File: src/rtl/mem_write_trace_pkg.sv
// Shared types for the RAM write tracer: record layout, emitter states, counter widths.
// Optional MEM_TRACE_TIMESTAMP_EN adds a 16-bit cycle stamp to each record.
package mem_trace_pkg;

    localparam int unsigned REC_ADDR_W = 15;
    localparam int unsigned REC_DATA_W = 16;
    localparam int unsigned STAMP_W    = 16;
    localparam int unsigned DROP_CNT_W = 8;

    typedef enum logic [1:0] {
        StIdle,
        StAddr,
        StData,
        StTime
    } beat_state_t;

    typedef struct packed {
        logic [REC_ADDR_W-1:0] addr;
        logic [REC_DATA_W-1:0] data;
`ifdef MEM_TRACE_TIMESTAMP_EN
        logic [STAMP_W-1:0]    stamp;
`endif
    } trace_rec_t;

endpackage

File: src/rtl/mem_write_trace_if.sv
// Valid/ready word stream carrying replayed write records to the consumer.
interface mem_write_trace_if #(
    parameter int unsigned DATA_W = mem_trace_pkg::REC_DATA_W
);
    logic              out_valid;
    logic              out_ready;
    logic              out_last;
    logic [DATA_W-1:0] out_data;

    modport master (
        output out_valid,
        output out_data,
        output out_last,
        input  out_ready
    );

    modport slave (
        input  out_valid,
        input  out_data,
        input  out_last,
        output out_ready
    );
endinterface

File: src/rtl/mem_trace_fifo.sv
// Synchronous record FIFO; a push while full is taken only when a pop frees a slot on the same edge.
// Exposes the head and the entry behind it so the emitter can chain records without a bubble.
module mem_trace_fifo
    import mem_trace_pkg::*;
#(
    parameter int unsigned DEPTH = 16
) (
    input  logic                   clk_i,
    input  logic                   rst_ni,
    input  logic                   push_i,
    input  trace_rec_t             wdata_i,
    input  logic                   pop_i,
    output trace_rec_t             head_o,
    output trace_rec_t             next_o,
    output logic                   full_o,
    output logic                   empty_o,
    output logic [$clog2(DEPTH):0] level_o
);
    localparam int unsigned PTR_W = $clog2(DEPTH);

    trace_rec_t       mem_q [DEPTH];
    logic [PTR_W-1:0] wr_ptr_q, wr_ptr_d;
    logic [PTR_W-1:0] rd_ptr_q, rd_ptr_d;
    logic [PTR_W:0]   level_q, level_d;
    logic             do_push, do_pop;

    assign full_o  = level_q[PTR_W];
    assign empty_o = (level_q == '0);
    assign do_pop  = pop_i && !empty_o;
    assign do_push = push_i && (!full_o || do_pop);

    always_comb begin
        wr_ptr_d = wr_ptr_q;
        rd_ptr_d = rd_ptr_q;
        level_d  = level_q;
        if (do_push) wr_ptr_d = wr_ptr_q + PTR_W'(1);
        if (do_pop)  rd_ptr_d = rd_ptr_q + PTR_W'(1);
        unique case ({do_push, do_pop})
            2'b10:   level_d = level_q + (PTR_W + 1)'(1);
            2'b01:   level_d = level_q - (PTR_W + 1)'(1);
            default: level_d = level_q;
        endcase
    end

    always_ff @(posedge clk_i) begin
        if (!rst_ni) begin
            wr_ptr_q <= '0;
            rd_ptr_q <= '0;
            level_q  <= '0;
        end else begin
            wr_ptr_q <= wr_ptr_d;
            rd_ptr_q <= rd_ptr_d;
            level_q  <= level_d;
        end
    end

    always_ff @(posedge clk_i) begin
        if (do_push) mem_q[wr_ptr_q] <= wdata_i;
    end

    assign head_o  = mem_q[rd_ptr_q];
    assign next_o  = mem_q[rd_ptr_q + PTR_W'(1)];
    assign level_o = level_q;

endmodule

File: src/rtl/mem_write_trace.sv
// Snoops CPU RAM writes and replays each as ADDR/DATA(/TIME) beats on a valid/ready stream.
// Define MEM_TRACE_TIMESTAMP_EN to append a cycle-stamp TIME beat to every record.
module mem_write_trace
    import mem_trace_pkg::*;
#(
    parameter int unsigned ADDR_W = REC_ADDR_W,
    parameter int unsigned DATA_W = REC_DATA_W,
    parameter int unsigned DEPTH  = 16
) (
    input  logic                   Clk,
    input  logic                   Reset,
    input  logic                   trace_en,
    input  logic                   we,
    input  logic [ADDR_W-1:0]      ram_address,
    input  logic [DATA_W-1:0]      cpu_out_m,
    mem_write_trace_if.master      out_if,
    output logic                   overflow,
    output logic [DROP_CNT_W-1:0]  drop_cnt,
    output logic [$clog2(DEPTH):0] level
);
    localparam int unsigned LVL_W = $clog2(DEPTH) + 1;

    beat_state_t           state_q, state_d;
    logic                  valid_q, valid_d;
    logic                  last_q, last_d;
    logic [DATA_W-1:0]     data_q, data_d;
    logic                  overflow_q, overflow_d;
    logic [DROP_CNT_W-1:0] drop_cnt_q, drop_cnt_d;

    trace_rec_t cap_rec, head_rec, next_rec, follow_rec;
    logic       capture, handshake, pop, drop, has_next, advance;
    logic       fifo_full, fifo_empty;
    logic [LVL_W-1:0] fifo_level;

`ifdef MEM_TRACE_TIMESTAMP_EN
    logic [STAMP_W-1:0] stamp_q, stamp_d;
    assign stamp_d = stamp_q + STAMP_W'(1);
`endif

    always_comb begin
        cap_rec      = '0;
        cap_rec.addr = REC_ADDR_W'(ram_address);
        cap_rec.data = REC_DATA_W'(cpu_out_m);
`ifdef MEM_TRACE_TIMESTAMP_EN
        cap_rec.stamp = stamp_q;
`endif
    end

    assign capture   = we && trace_en;
    assign handshake = valid_q && out_if.out_ready;
    assign pop       = handshake && last_q;
    assign drop      = capture && fifo_full && !pop;
    // Record after the one being popped: still queued, or the capture landing this edge.
    assign has_next   = (fifo_level > LVL_W'(1)) || capture;
    assign follow_rec = (fifo_level > LVL_W'(1)) ? next_rec : cap_rec;

    mem_trace_fifo #(
        .DEPTH (DEPTH)
    ) u_fifo (
        .clk_i   (Clk),
        .rst_ni  (Reset),
        .push_i  (capture),
        .wdata_i (cap_rec),
        .pop_i   (pop),
        .head_o  (head_rec),
        .next_o  (next_rec),
        .full_o  (fifo_full),
        .empty_o (fifo_empty),
        .level_o (fifo_level)
    );

    always_comb begin
        state_d = state_q;
        valid_d = valid_q;
        data_d  = data_q;
        last_d  = last_q;
        advance = 1'b0;
        unique case (state_q)
            StIdle: begin
                if (!fifo_empty) begin
                    state_d = StAddr;
                    valid_d = 1'b1;
                    data_d  = DATA_W'(head_rec.addr);
                    last_d  = 1'b0;
                end
            end
            StAddr: begin
                if (handshake) begin
                    state_d = StData;
                    data_d  = DATA_W'(head_rec.data);
`ifdef MEM_TRACE_TIMESTAMP_EN
                    last_d  = 1'b0;
`else
                    last_d  = 1'b1;
`endif
                end
            end
            StData: begin
                if (handshake) begin
`ifdef MEM_TRACE_TIMESTAMP_EN
                    state_d = StTime;
                    data_d  = DATA_W'(head_rec.stamp);
                    last_d  = 1'b1;
`else
                    advance = 1'b1;
`endif
                end
            end
            StTime: begin
                if (handshake) advance = 1'b1;
            end
            default: state_d = StIdle;
        endcase

        if (advance) begin
            if (has_next) begin
                state_d = StAddr;
                valid_d = 1'b1;
                data_d  = DATA_W'(follow_rec.addr);
                last_d  = 1'b0;
            end else begin
                state_d = StIdle;
                valid_d = 1'b0;
                data_d  = '0;
                last_d  = 1'b0;
            end
        end
    end

    assign overflow_d = overflow_q || drop;
    assign drop_cnt_d = (drop && (drop_cnt_q != '1)) ? drop_cnt_q + DROP_CNT_W'(1) : drop_cnt_q;

    always_ff @(posedge Clk) begin
        if (!Reset) begin
            state_q    <= StIdle;
            valid_q    <= 1'b0;
            data_q     <= '0;
            last_q     <= 1'b0;
            overflow_q <= 1'b0;
            drop_cnt_q <= '0;
`ifdef MEM_TRACE_TIMESTAMP_EN
            stamp_q    <= '0;
`endif
        end else begin
            state_q    <= state_d;
            valid_q    <= valid_d;
            data_q     <= data_d;
            last_q     <= last_d;
            overflow_q <= overflow_d;
            drop_cnt_q <= drop_cnt_d;
`ifdef MEM_TRACE_TIMESTAMP_EN
            stamp_q    <= stamp_d;
`endif
        end
    end

    assign out_if.out_valid = valid_q;
    assign out_if.out_data  = data_q;
    assign out_if.out_last  = last_q;
    assign overflow         = overflow_q;
    assign drop_cnt         = drop_cnt_q;
    assign level            = fifo_level;

endmodule

File: src/flat_wrapper.sv
// flat-port wrapper written by rule: the top's interface ports become plain ports
module mem_write_trace_flat import mem_trace_pkg::*;
#(
    parameter int unsigned ADDR_W = REC_ADDR_W,
    parameter int unsigned DATA_W = REC_DATA_W,
    parameter int unsigned DEPTH  = 16
)
  (Clk, Reset, trace_en, we, ram_address, cpu_out_m, overflow, drop_cnt, level, out_if_out_valid, out_if_out_data, out_if_out_last, out_if_out_ready);
  mem_write_trace_if #(.DATA_W(DATA_W)) out_if_i ();
  input  logic Clk;
  input  logic Reset;
  input  logic trace_en;
  input  logic we;
  input  logic [ADDR_W-1:0] ram_address;
  input  logic [DATA_W-1:0] cpu_out_m;
  output logic overflow;
  output logic [DROP_CNT_W-1:0] drop_cnt;
  output logic [$clog2(DEPTH):0] level;
  output wire logic [$bits(out_if_i.out_valid)-1:0] out_if_out_valid;
  output wire logic [$bits(out_if_i.out_data)-1:0] out_if_out_data;
  output wire logic [$bits(out_if_i.out_last)-1:0] out_if_out_last;
  input wire logic [$bits(out_if_i.out_ready)-1:0] out_if_out_ready;
  assign out_if_out_valid = out_if_i.out_valid;
  assign out_if_out_data = out_if_i.out_data;
  assign out_if_out_last = out_if_i.out_last;
  assign out_if_i.out_ready = out_if_out_ready;
  mem_write_trace #(.ADDR_W(ADDR_W), .DATA_W(DATA_W), .DEPTH(DEPTH)) u_core (.Clk(Clk), .Reset(Reset), .trace_en(trace_en), .we(we), .ram_address(ram_address), .cpu_out_m(cpu_out_m), .out_if(out_if_i), .overflow(overflow), .drop_cnt(drop_cnt), .level(level));
endmodule
File: config.mk
export PLATFORM = asap7
export DESIGN_NAME = mem_write_trace_flat
export DESIGN_NICKNAME = d
export VERILOG_FILES = /design/src/rtl/mem_write_trace_pkg.sv /design/src/rtl/mem_write_trace_if.sv /design/src/rtl/mem_trace_fifo.sv /design/src/rtl/mem_write_trace.sv /design/src/flat_wrapper.sv
export SDC_FILE = /design/constraint.sdc
export NUM_CORES = 1
export LEC_CHECK = 0
export BUFFER_PORTS_ARGS = -buffer_cell BUFx2_ASAP7_75t_R
export CORE_MARGIN = 1.5
export CORE_UTILIZATION = 45
export CORNER = TC
export CTS_BUF_LIST = BUFx4_ASAP7_75t_R
export DETAILED_ROUTE_END_ITERATION = 10
export PLACE_DENSITY = 0.74
export SYNTH_ARGS = -nofsm -noshare
export SYNTH_HDL_FRONTEND = slang
export SYNTH_SLANG_ARGS = --single-unit
File: constraint.sdc
# times in ps, capacitances in fF
create_clock -name Clk -period 296 [get_ports Clk]
set_clock_uncertainty 10 [all_clocks]
set_input_delay 14.8 -clock Clk [delete_from_list [all_inputs] [get_ports Clk]]
set_output_delay 14.8 -clock Clk [all_outputs]
set_load 1 [all_outputs]
==> results.yml, run 1 <==
pwr:
  p_per_area_mw_per_mm2: 10180
  switchingPower_mw: 1.344
  pwr-share-comb: 0.161
  peakVddDrop_mv: 3.953
  finalPower_mw: 5.105
  swShare: 0.2632
  p_seq_frac: 0.513
  power.internal_mw: 3.760
  p_leak_nw: 614.5
  clockPowerShare: 0.326
critical_path:
  worstSetupPathType: "flip-flop to flip-flop"
  crit_path_end: "u_core.out_if.out_data[1]$_SDFFE_PN0P_"
  reg2reg_depth: 8
  r2r-end: "u_core.out_if.out_data[1]$_SDFFE_PN0P_"
  slowest_stage: "DFFHQNx3"
  crit_arrival_ps: 443
  cp-start-kind: "flip-flop"
  r2r_slack_ps: -55
  slowest_delay_ps: 86
  crit_chain: "BUFx12f, BUFx12f, NAND2x2, OA21x2, AO32x1, OA21x2, AO221x1, OA31x2"
  worstSetupEndpointType: "flip-flop"
  crit_fanout: 20
  worstPathRequired_ps: 388
global_route:
  grt_pass1_vias: 27630
  grt_pass1_wl_um: 16690
  grt_start_max_net_pins: 53
  grt.total_usage: 0.1249
  grt-ovfl-total: 0
floorplanning:
  die_area_sq_mm: 0.001092
  initial_utilization: 0.4558
  ios: 68
  fp-row-count: 110
  core_area_sq_um: 891.7
  die_y_um: 33.05
  die_w_um: 33.05
outcome:
  outcome: "finished, violations left"
  violations: "negative setup slack"
synth:
  seq_area_frac_synth: 0.3889
  synth_top_area_frac: 0.3889
  syn-cell-area_sq_um: 406.4
  synth_fp_nets: 3240
  dominantRegCellSynth: "DFFHQNx1"
  yosys_warnings: 1
  ys_async_sr_fraction: 0
  syn_avg_cell_area_sq_um: 0.1268
  synth_commonest_cells: "DFFHQNx1 (542), AO21x1 (460), NAND2x1 (427), NOR2x1 (350), OA211x2 (245)"
  yosysMostFrequentCell: "DFFHQNx1"
  synth_cell_types: 46
  synth_top_area_cell: "DFFHQNx1"
  synth_area_leaders: "DFFHQNx1 (39%), AO21x1 (9.9%), NAND2x1 (9.2%), NOR2x1 (7.5%), OA211x2 (7.0%)"
  synthCells: 3204
  synth-seq-cells: 542
layout:
  final_cell_area_sq_um: 501.3
  drive_above_1_share: 0.4783
  antenna_cells: 0
  area_growth_pct: 23.34
  finalNetCount: 3668
  final_util: 0.5621
  fin_cells: 3968
route:
  drt_wl_total_um: 12800
  drc: 0
  vias: 33200
  routed_via_density: 8.367
  drt-initial-drc-count: 886
  wl_per_cell_um: 3.225
  dr.pass1.iters: 4
  antenna_left: 0
placed_design:
  hpwl_um: 6506
  post-place-ws_ps: -48.36
  place_area_sq_um: 416.2
  io_buffers: 67
  gp_congestion: 0.5947
  place_inst: 3480
cts:
  cts_tree: "done"
  numCtsBuffers: 95
  clkTransAtPathRegs_ps: 19
  cts_buffer_depth: 3
  clk_latency_ps: 118
  cts-root-buf: "BUFx4"
  h-tree-depth: 3
  cts_sinks: 542
job:
  max_cap_violations: 0
sta:
  fmax_mhz: 2849
  slew_headroom: 0.6058
  fin_setup_tns_ps: -13877
  rsz0062_at_grt: "yes"
  worst_pin_slew_ps: 126.2
  finalSetupViolations: 507
  min_period_ps: 351.0
  hold_viol: 0
  min_period_over_period: 1.186
  drv_slew: 0
  hold_slack_ps: 6.344
  setup_ws_ps: -55.04
hold_path:
  hold_path.class: "primary input to flip-flop"
worst max-delay path: cells and delay by family, from the launching register on:
family / cells / cell delay [ps]
compound gates: 5 / 152
buf+inv: 2 / 60
simple gates: 1 / 13
flops: 1 / 86
state kept, by name, summed over array words and instances, names as in the netlist, named ones only:
name                     count
u_core.out_if.out_valid      1
u_core.out_if.out_data      16
u_core.state_q               2
u_core.u_fifo.rd_ptr_q       4
u_core.out_if.out_last       1
u_core.drop_cnt              8
u_core.u_fifo.level_o        5
u_core.u_fifo.wr_ptr_q       4
u_core.u_fifo.mem_q        496
u_core.overflow              1
placed cells by master, fill, tap and decap left out, types with 119 or more instances in the layout:
cell / n
NOR2x2: 157
BUFx4: 139
AND2x2: 119
BUFx6f: 120
NAND2x1: 299
NAND2x2: 130
BUFx12f: 130
BUFx2: 230
NOR2x1: 194
INVx1: 201
OA211x2: 245
OA21x2: 222
AO21x1: 460
DFFHQNx1: 538
layer usage:
metal  up-vias  track usage  wire length (um)
M1       11730            -                 -
M6           4    0.0001138                25
M5          34      0.02652               489
M2       17860       0.2812              3877
M7           -    0.0005131                 5
M3        3098       0.2480              6079
M4         471      0.05343              2320
cell type report:
class                      count  area, sq um
inverter                     206        9.215
timing repair buffer         617        82.52
fill                        3911        390.5
tap                          276        8.048
clock inverter                22        1.706
clock buffer                 135        13.78
multi-input combinational   2170        227.8
sequential                   542        158.1
power by group through the flow:
stage | Combinational, mW | Sequential (mW) | Clock, mW
after floorplan | 0.600 | 2.64 | 0
after global placement | 0.690 | 2.66 | 0
after detailed placement | 0.698 | 2.66 | 0
after CTS | 0.769 | 2.60 | 1.65
after global routing | 0.851 | 2.62 | 1.73
final | 0.823 | 2.62 | 1.66
logic make-up (layout without fill, tap and decap cells):
| family | count (synthesis) | count (layout) | synth area share |
|---|---|---|---|
| AND/OR/NAND/NOR | 1095 | 1096 | 0.2405 |
| AO/OA/AOI/OAI | 1062 | 1062 | 0.2711 |
| flip-flops | 542 | 542 | 0.3889 |
| buffers and inverters | 493 | 980 | 0.09478 |
| XOR/XNOR | 12 | 12 | 0.004771 |
how the worst min path moves through the flow:
stage | start | end | cells after the start
6_report | cpu_out_m[7] | u_core.u_fifo.mem_q[10][7]$_DFFE_PP_ | 6
5_1_grt | cpu_out_m[15] | u_core.u_fifo.mem_q[11][15]$_DFFE_PP_ | 6
4_1_cts | ram_address[8] | u_core.u_fifo.mem_q[4][24]$_DFFE_PP_ | 6
3_5_place_dp | u_core.drop_cnt[7]$_SDFFE_PN0P_ | u_core.drop_cnt[7]$_SDFFE_PN0P_ | 1
3_3_place_gp | u_core.drop_cnt[7]$_SDFFE_PN0P_ | u_core.drop_cnt[7]$_SDFFE_PN0P_ | 1
2_1_floorplan | cpu_out_m[10] | u_core.u_fifo.mem_q[0][10]$_DFFE_PP_ | 1
what timing repair did:
action,CTS,global route
pin swaps,31,35
setup endpoints to repair,356,513
cloned,59,41
gates resized for setup,377,334
hold buffers,155,6
setup buffers,40,42
hold endpoints to repair,542,27
No activity file was read; power rests on OpenSTA's default activity.
==> run 2: changes to the inputs <==
==> constraint.sdc (replaced) <==
# times in ps, capacitances in fF
create_clock -name Clk -period 296 [get_ports Clk]
set_clock_uncertainty 10 [all_clocks]
set_input_delay 74 -clock Clk [delete_from_list [all_inputs] [get_ports Clk]]
set_output_delay 74 -clock Clk [all_outputs]
set_load 1 [all_outputs]
==> run 2 against run 1 <==
Against the previous run: the run still ends with negative setup slack unresolved; sequential power about the same; worst hold slack better by 2.4 ps; non-clock buffer count down 107; register-to-register slack gained 9 ps; clock power about the same; first-iteration DRC count grew 2.3%; clock-buffer cell count increased by 3; die area is the same.
==> results.yml, run 2 (synthesized netlist as in run 1, its figures left out) <==
cts:
  cts_buffer_depth: 3
  cts-root-buf: "BUFx4"
  h-tree-depth: 3
  clk_latency_ps: 116
  cts_sinks: 542
  clkTransAtPathRegs_ps: 19
  numCtsBuffers: 95
  cts_tree: "done"
layout:
  final_common_cell: "DFFHQNx1"
  fillerInstances: 3912
  finalNetCount: 3564
  drive_above_1_share: 0.4610
  largest_reg_flops: 496
  area_growth_pct: 21.50
  final_cell_mix: "DFFHQNx1 (538), AO21x1 (460), NAND2x1 (365), OA211x2 (245), OA21x2 (222)"
  antenna_cells: 0
  regMostFlops: "u_core.u_fifo.mem_q"
route:
  drt_wl_total_um: 12750
  wl_per_cell_um: 3.295
  drc: 0
  routed_via_density: 8.526
  antenna_left: 0
  dr.pass1.iters: 4
  vias: 33000
  drt-initial-drc-count: 906
global_route:
  grt-ovfl-total: 0
  grt_pass1_vias: 27100
  grt.total_usage: 0.1269
  grt_pass1_wl_um: 16810
  grt_start_max_net_pins: 53
sta:
  worst_pin_slew_ps: 113.4
  min_period_over_period: 1.157
  slew_headroom: 0.6455
  fmax_mhz: 2921
  hold_slack_ps: 8.766
  drv_slew: 0
  fin_setup_tns_ps: -11988
  rsz0062_at_grt: "yes"
  hold_viol: 0
  finalSetupViolations: 518
  min_period_ps: 342.4
  setup_ws_ps: -46.36
outcome:
  outcome: "finished, violations left"
  violations: "negative setup slack"
floorplanning:
  die_area_sq_mm: 0.001092
  core_area_sq_um: 891.7
  initial_utilization: 0.4558
  die_y_um: 33.05
  ios: 68
  fp-row-count: 110
  die_w_um: 33.05
critical_path:
  cp-start-kind: "flip-flop"
  crit_fanout: 14
  worstSetupPathType: "flip-flop to flip-flop"
  crit_arrival_ps: 443
  worstSetupEndpointType: "flip-flop"
  worstPathRequired_ps: 397
job:
  max_cap_violations: 0
pwr:
  peakVddDrop_mv: 3.720
  p_leak_nw: 607.8
  p_per_area_mw_per_mm2: 10350
placed_design:
  gp_congestion: 0.6002
  io_buffers: 67
  hpwl_um: 6471
hold_path:
  hold_path.class: "primary input to flip-flop"
[run 2: critical path: stages (launching register included)]
cell and delay (ps):
DFFHQNx3 78, BUFx12f 28, INVx11 11, AND2x4 38, OA211x2 46, OR4x1 36
AO221x2 43, OA31x2 28
[run 2: power breakdown]
part / switching (mW) / internal (mW) / total, mW
Sequential: 0.180 / 2.44 / 2.62
Clock: 0.832 / 0.846 / 1.68
Combinational: 0.322 / 0.488 / 0.810
Total: 1.33 / 3.78 / 5.11
[run 2: worst paths after layout]
check                                  start                                      to  slack, ps  cells after the start
min                           ram_address[8]    u_core.u_fifo.mem_q[8][24]$_DFFE_PP_          9                      3
max reg2reg                        flip-flop  u_core.out_if.out_data[1]$_SDFFE_PN0P_        -46                      7
min reg2reg  u_core.drop_cnt[7]$_SDFFE_PN0P_         u_core.drop_cnt[7]$_SDFFE_PN0P_         47                      1
max                                flip-flop  u_core.out_if.out_data[1]$_SDFFE_PN0P_        -46                      7
[run 2: per-stage QoR]
step           instance area [sq um]  worst slack, ps    util  total power [mW]  cells
6_report                       493.8           -46.36  0.5538             5.109   3870
3_3_place_gp                   416.7           -57.86  0.4673             3.359   3488
3_5_place_dp                   416.7           -55.69  0.4673             3.363   3488
2_1_floorplan                  407.0           -2.516       -             3.244   3204
5_1_grt                        493.8           -48.79  0.5538             5.213   3870
4_1_cts                        470.3           -36.23  0.5274             5.005   3802
[run 2: final cells by class]
cell class	instances	area, sq um	share of cell area
clock buffers	138	14.08	0.02852
clock inverters	25	1.604	0.003248
inverters	206	9.433	0.01910
multi-input cells	2172	227.6	0.4609
flip-flops and latches	542	158.1	0.3203
well taps	276	8.048	0.01630
repair buffers	510	74.78	0.1514
repair inverters	1	0.08748	0.0001772
[run 2: timing repair]
item | CTS | global route
gates cloned | 73 | 33
endpoints found under the hold margin | 315 | 15
hold buffers | 20 | 4
pin swaps | 58 | 45
gates resized for setup | 457 | 318
setup endpoints to repair | 436 | 547
setup buffers | 59 | 50
[run 2: routing by layer]
layer,routed length [um],vias up,GRT usage
M3,6129,3243,0.2511
M5,408,6,0.02819
M7,0,-,0.00005131
M1,-,11540,-
M2,3857,17820,0.2883
M6,6,0,0.0001706
M4,2351,389,0.05143
==> run 3: changes to the inputs <==
--- a/config.mk
+++ b/config.mk
@@ -6,6 +6,7 @@
 export NUM_CORES = 1
 export LEC_CHECK = 0
 export BUFFER_PORTS_ARGS = -buffer_cell BUFx2_ASAP7_75t_R
+export CORE_ASPECT_RATIO = 1.4
 export CORE_MARGIN = 1.5
 export CORE_UTILIZATION = 45
 export CORNER = TC
==> run 3 against run 2 <==
Against the previous run: the flow still finishes with violations (negative setup slack); largest cell class unchanged; maximum frequency grew 0.52%; clock power barely moved; critical path depth increased by 2; core utilization decreased by 0.91 points; highest routed layer is now M7; global-route usage down 0.91 points; final cell count increased by 1.7%; worst hold slack lost 0.37 ps; die area increased by 0.23%; total power shrank 0.40%.
==> results.yml, run 3 (synthesized netlist as in run 1, its figures left out) <==
outcome:
  outcome: "finished, violations left"
  violations: "negative setup slack"
sta:
  hold_slack_ps: 8.399
  setup_ws_ps: -44.60
  drv_slew: 0
  min_period_over_period: 1.151
  rsz0062_at_grt: "yes"
  min_period_ps: 340.6
  fin_setup_tns_ps: -11185
  worst_pin_slew_ps: 100.5
  slew_headroom: 0.6859
  hold_viol: 0
  finalSetupViolations: 524
  fmax_mhz: 2936
layout:
  regArea_sq_um: 158.2
  drive_above_1_share: 0.4444
  multi_input_area_sq_um: 223.2
  fillerInstances: 4203
  final_cell_mix: "DFFHQNx1 (537), AO21x1 (460), NAND2x1 (408), OA211x2 (245), OA21x2 (222)"
  final_common_cell: "DFFHQNx1"
  antenna_cells: 0
  largest_reg_flops: 496
  area_growth_pct: 20.30
  finalNetCount: 3573
  regMostFlops: "u_core.u_fifo.mem_q"
floorplanning:
  ios: 68
  die_area_sq_mm: 0.001095
  die_w_um: 28.40
  die_y_um: 38.56
  initial_utilization: 0.4527
  core_area_sq_um: 897.7
  fp-row-count: 131
route:
  antenna_left: 0
  drt_wl_total_um: 11810
  drc: 0
  wl_m2_um: 3636
  drt-initial-drc-count: 730
  dr.pass1.iters: 4
  vias: 32010
  routed_via_density: 8.134
  wl_per_cell_um: 3.001
  wl_m4_um: 1623
  dr_wl_m3_um: 6095
critical_path:
  slowest_stage: "DFFHQNx3"
  worstSetupEndpointType: "flip-flop"
  cp-start-kind: "flip-flop"
  crit_arrival_ps: 441
  worstSetupPathType: "flip-flop to flip-flop"
  worstPathRequired_ps: 397
  crit_fanout: 8
  crit_chain: "BUFx6f, INVx4, BUFx12f, BUFx3, NAND2x1, OA211x2, OR4x1, AO221x1, OA31x2"
  r2r_slack_ps: -45
  reg2reg_depth: 9
  r2r-end: "u_core.out_if.out_data[13]$_SDFFE_PN0P_"
  crit_path_end: "u_core.out_if.out_data[13]$_SDFFE_PN0P_"
  slowest_delay_ps: 74
pwr:
  swShare: 0.2623
  p_per_area_mw_per_mm2: 10410
  p_seq_frac: 0.513
  p_leak_nw: 591.4
  pwr-share-comb: 0.155
  switchingPower_mw: 1.335
  power.internal_mw: 3.754
  clockPowerShare: 0.331
  peakVddDrop_mv: 3.821
cts:
  cts_buffer_depth: 3
  clkTransAtPathRegs_ps: 18
  cts_tree: "done"
  h-tree-depth: 3
  cts-root-buf: "BUFx4"
  clk_latency_ps: 120
  cts_sinks: 542
  numCtsBuffers: 92
global_route:
  grt-ovfl-total: 0
  grt_pass1_wl_um: 15940
  grt_start_max_net_pins: 32
  grt_pass1_vias: 27210
  grt.total_usage: 0.1178
hold_path:
  hold_path.class: "primary input to flip-flop"
placed_design:
  gp_congestion: 0.6017
  post-place-ws_ps: -50.35
  hpwl_um: 6971
  io_buffers: 67
job:
  max_cap_violations: 0
==> run 3: cell count changes in the layout (fill, tap and decap cells not counted), moves of 4 or more <==
cell     before  now
OR5x2         5    1
BUFx4f       26   32
NAND2x1     365  408
NAND2x2      64   21
OR5x1         0    4
BUFx2        76   84
BUFx6f      127  120
AND2x2      106  115
AND2x4       21   12
BUFx3       147  164
BUFx4       141  145
BUFx12f     117  108
NOR2x1      153  171
NOR2x2      198  180
==> run 3: worst min path at each step <==
stage | depth (start not counted) | slack [ps] | startpoint | end
final | 3 | 8 | ram_address[3] | u_core.u_fifo.mem_q[4][19]$_DFFE_PP_
after global routing | 3 | 0.9 | ram_address[0] | u_core.u_fifo.mem_q[5][16]$_DFFE_PP_
after CTS | 3 | 0.03 | ram_address[9] | u_core.u_fifo.mem_q[7][25]$_DFFE_PP_
after floorplan | 1 | 45 | u_core.drop_cnt[7]$_SDFFE_PN0P_ | u_core.drop_cnt[7]$_SDFFE_PN0P_
after detailed placement | 1 | 50 | u_core.drop_cnt[7]$_SDFFE_PN0P_ | u_core.drop_cnt[7]$_SDFFE_PN0P_
after global placement | 1 | 49 | u_core.drop_cnt[7]$_SDFFE_PN0P_ | u_core.drop_cnt[7]$_SDFFE_PN0P_
==> run 3: area by class of cell <==
| class | instances | area share |
|---|---|---|
| flip-flops and latches | 542 | 0.3235 |
| multi-input cells | 2172 | 0.4564 |
| clock inverters | 29 | 0.004622 |
| well taps | 328 | 0.01956 |
| repair buffers | 523 | 0.1484 |
| inverters | 206 | 0.01932 |
| clock buffers | 135 | 0.02818 |
==> run 3: per-stage QoR <==
stage | cell area, sq um | util | instances | total power, mW
floorplan | 407.0 | - | 3204 | 3.244
global route | 488.9 | 0.5446 | 3935 | 5.198
CTS | 469.0 | 0.5225 | 3854 | 5.052
detailed placement | 423.2 | 0.4715 | 3582 | 3.367
finish | 488.9 | 0.5446 | 3935 | 5.089
global placement | 423.2 | 0.4715 | 3582 | 3.361
==> run 3: power by group through the flow <==
stage / Sequential [mW] / Combinational, mW / Clock, mW
final: 2.61 / 0.790 / 1.69
after global routing: 2.62 / 0.816 / 1.76
after CTS: 2.61 / 0.768 / 1.68
after detailed placement: 2.66 / 0.707 / 0
after global placement: 2.66 / 0.701 / 0
after floorplan: 2.64 / 0.600 / 0
==> run 3: what timing repair did <==
item	4_1_cts	5_1_grt
gates cloned	38	40
pin swaps	29	49
hold buffers	29	2
endpoints found under the hold margin	360	11
setup endpoints to repair	422	529
setup buffers	42	45
gates resized for setup	346	233
==> run 3: layer usage <==
layer,global-route usage,share of wire,vias to the layer above
M7,0.001364,0.0014,-
M6,0.0007976,0.00068,9
M5,0.02712,0.036,15
M4,0.02662,0.14,349
M3,0.2608,0.52,2616
M2,0.2517,0.31,17460
M1,-,-,11560
==> run 3: worst max-delay path, delay by kind of cell, from the launching register on <==
| family | cells | cell delay (ps) |
|---|---|---|
| AND/OR/NAND/NOR | 2 | 42 |
| AO/OA/AOI/OAI | 3 | 108 |
| flip-flops | 1 | 74 |
| buffers and inverters | 4 | 89 |
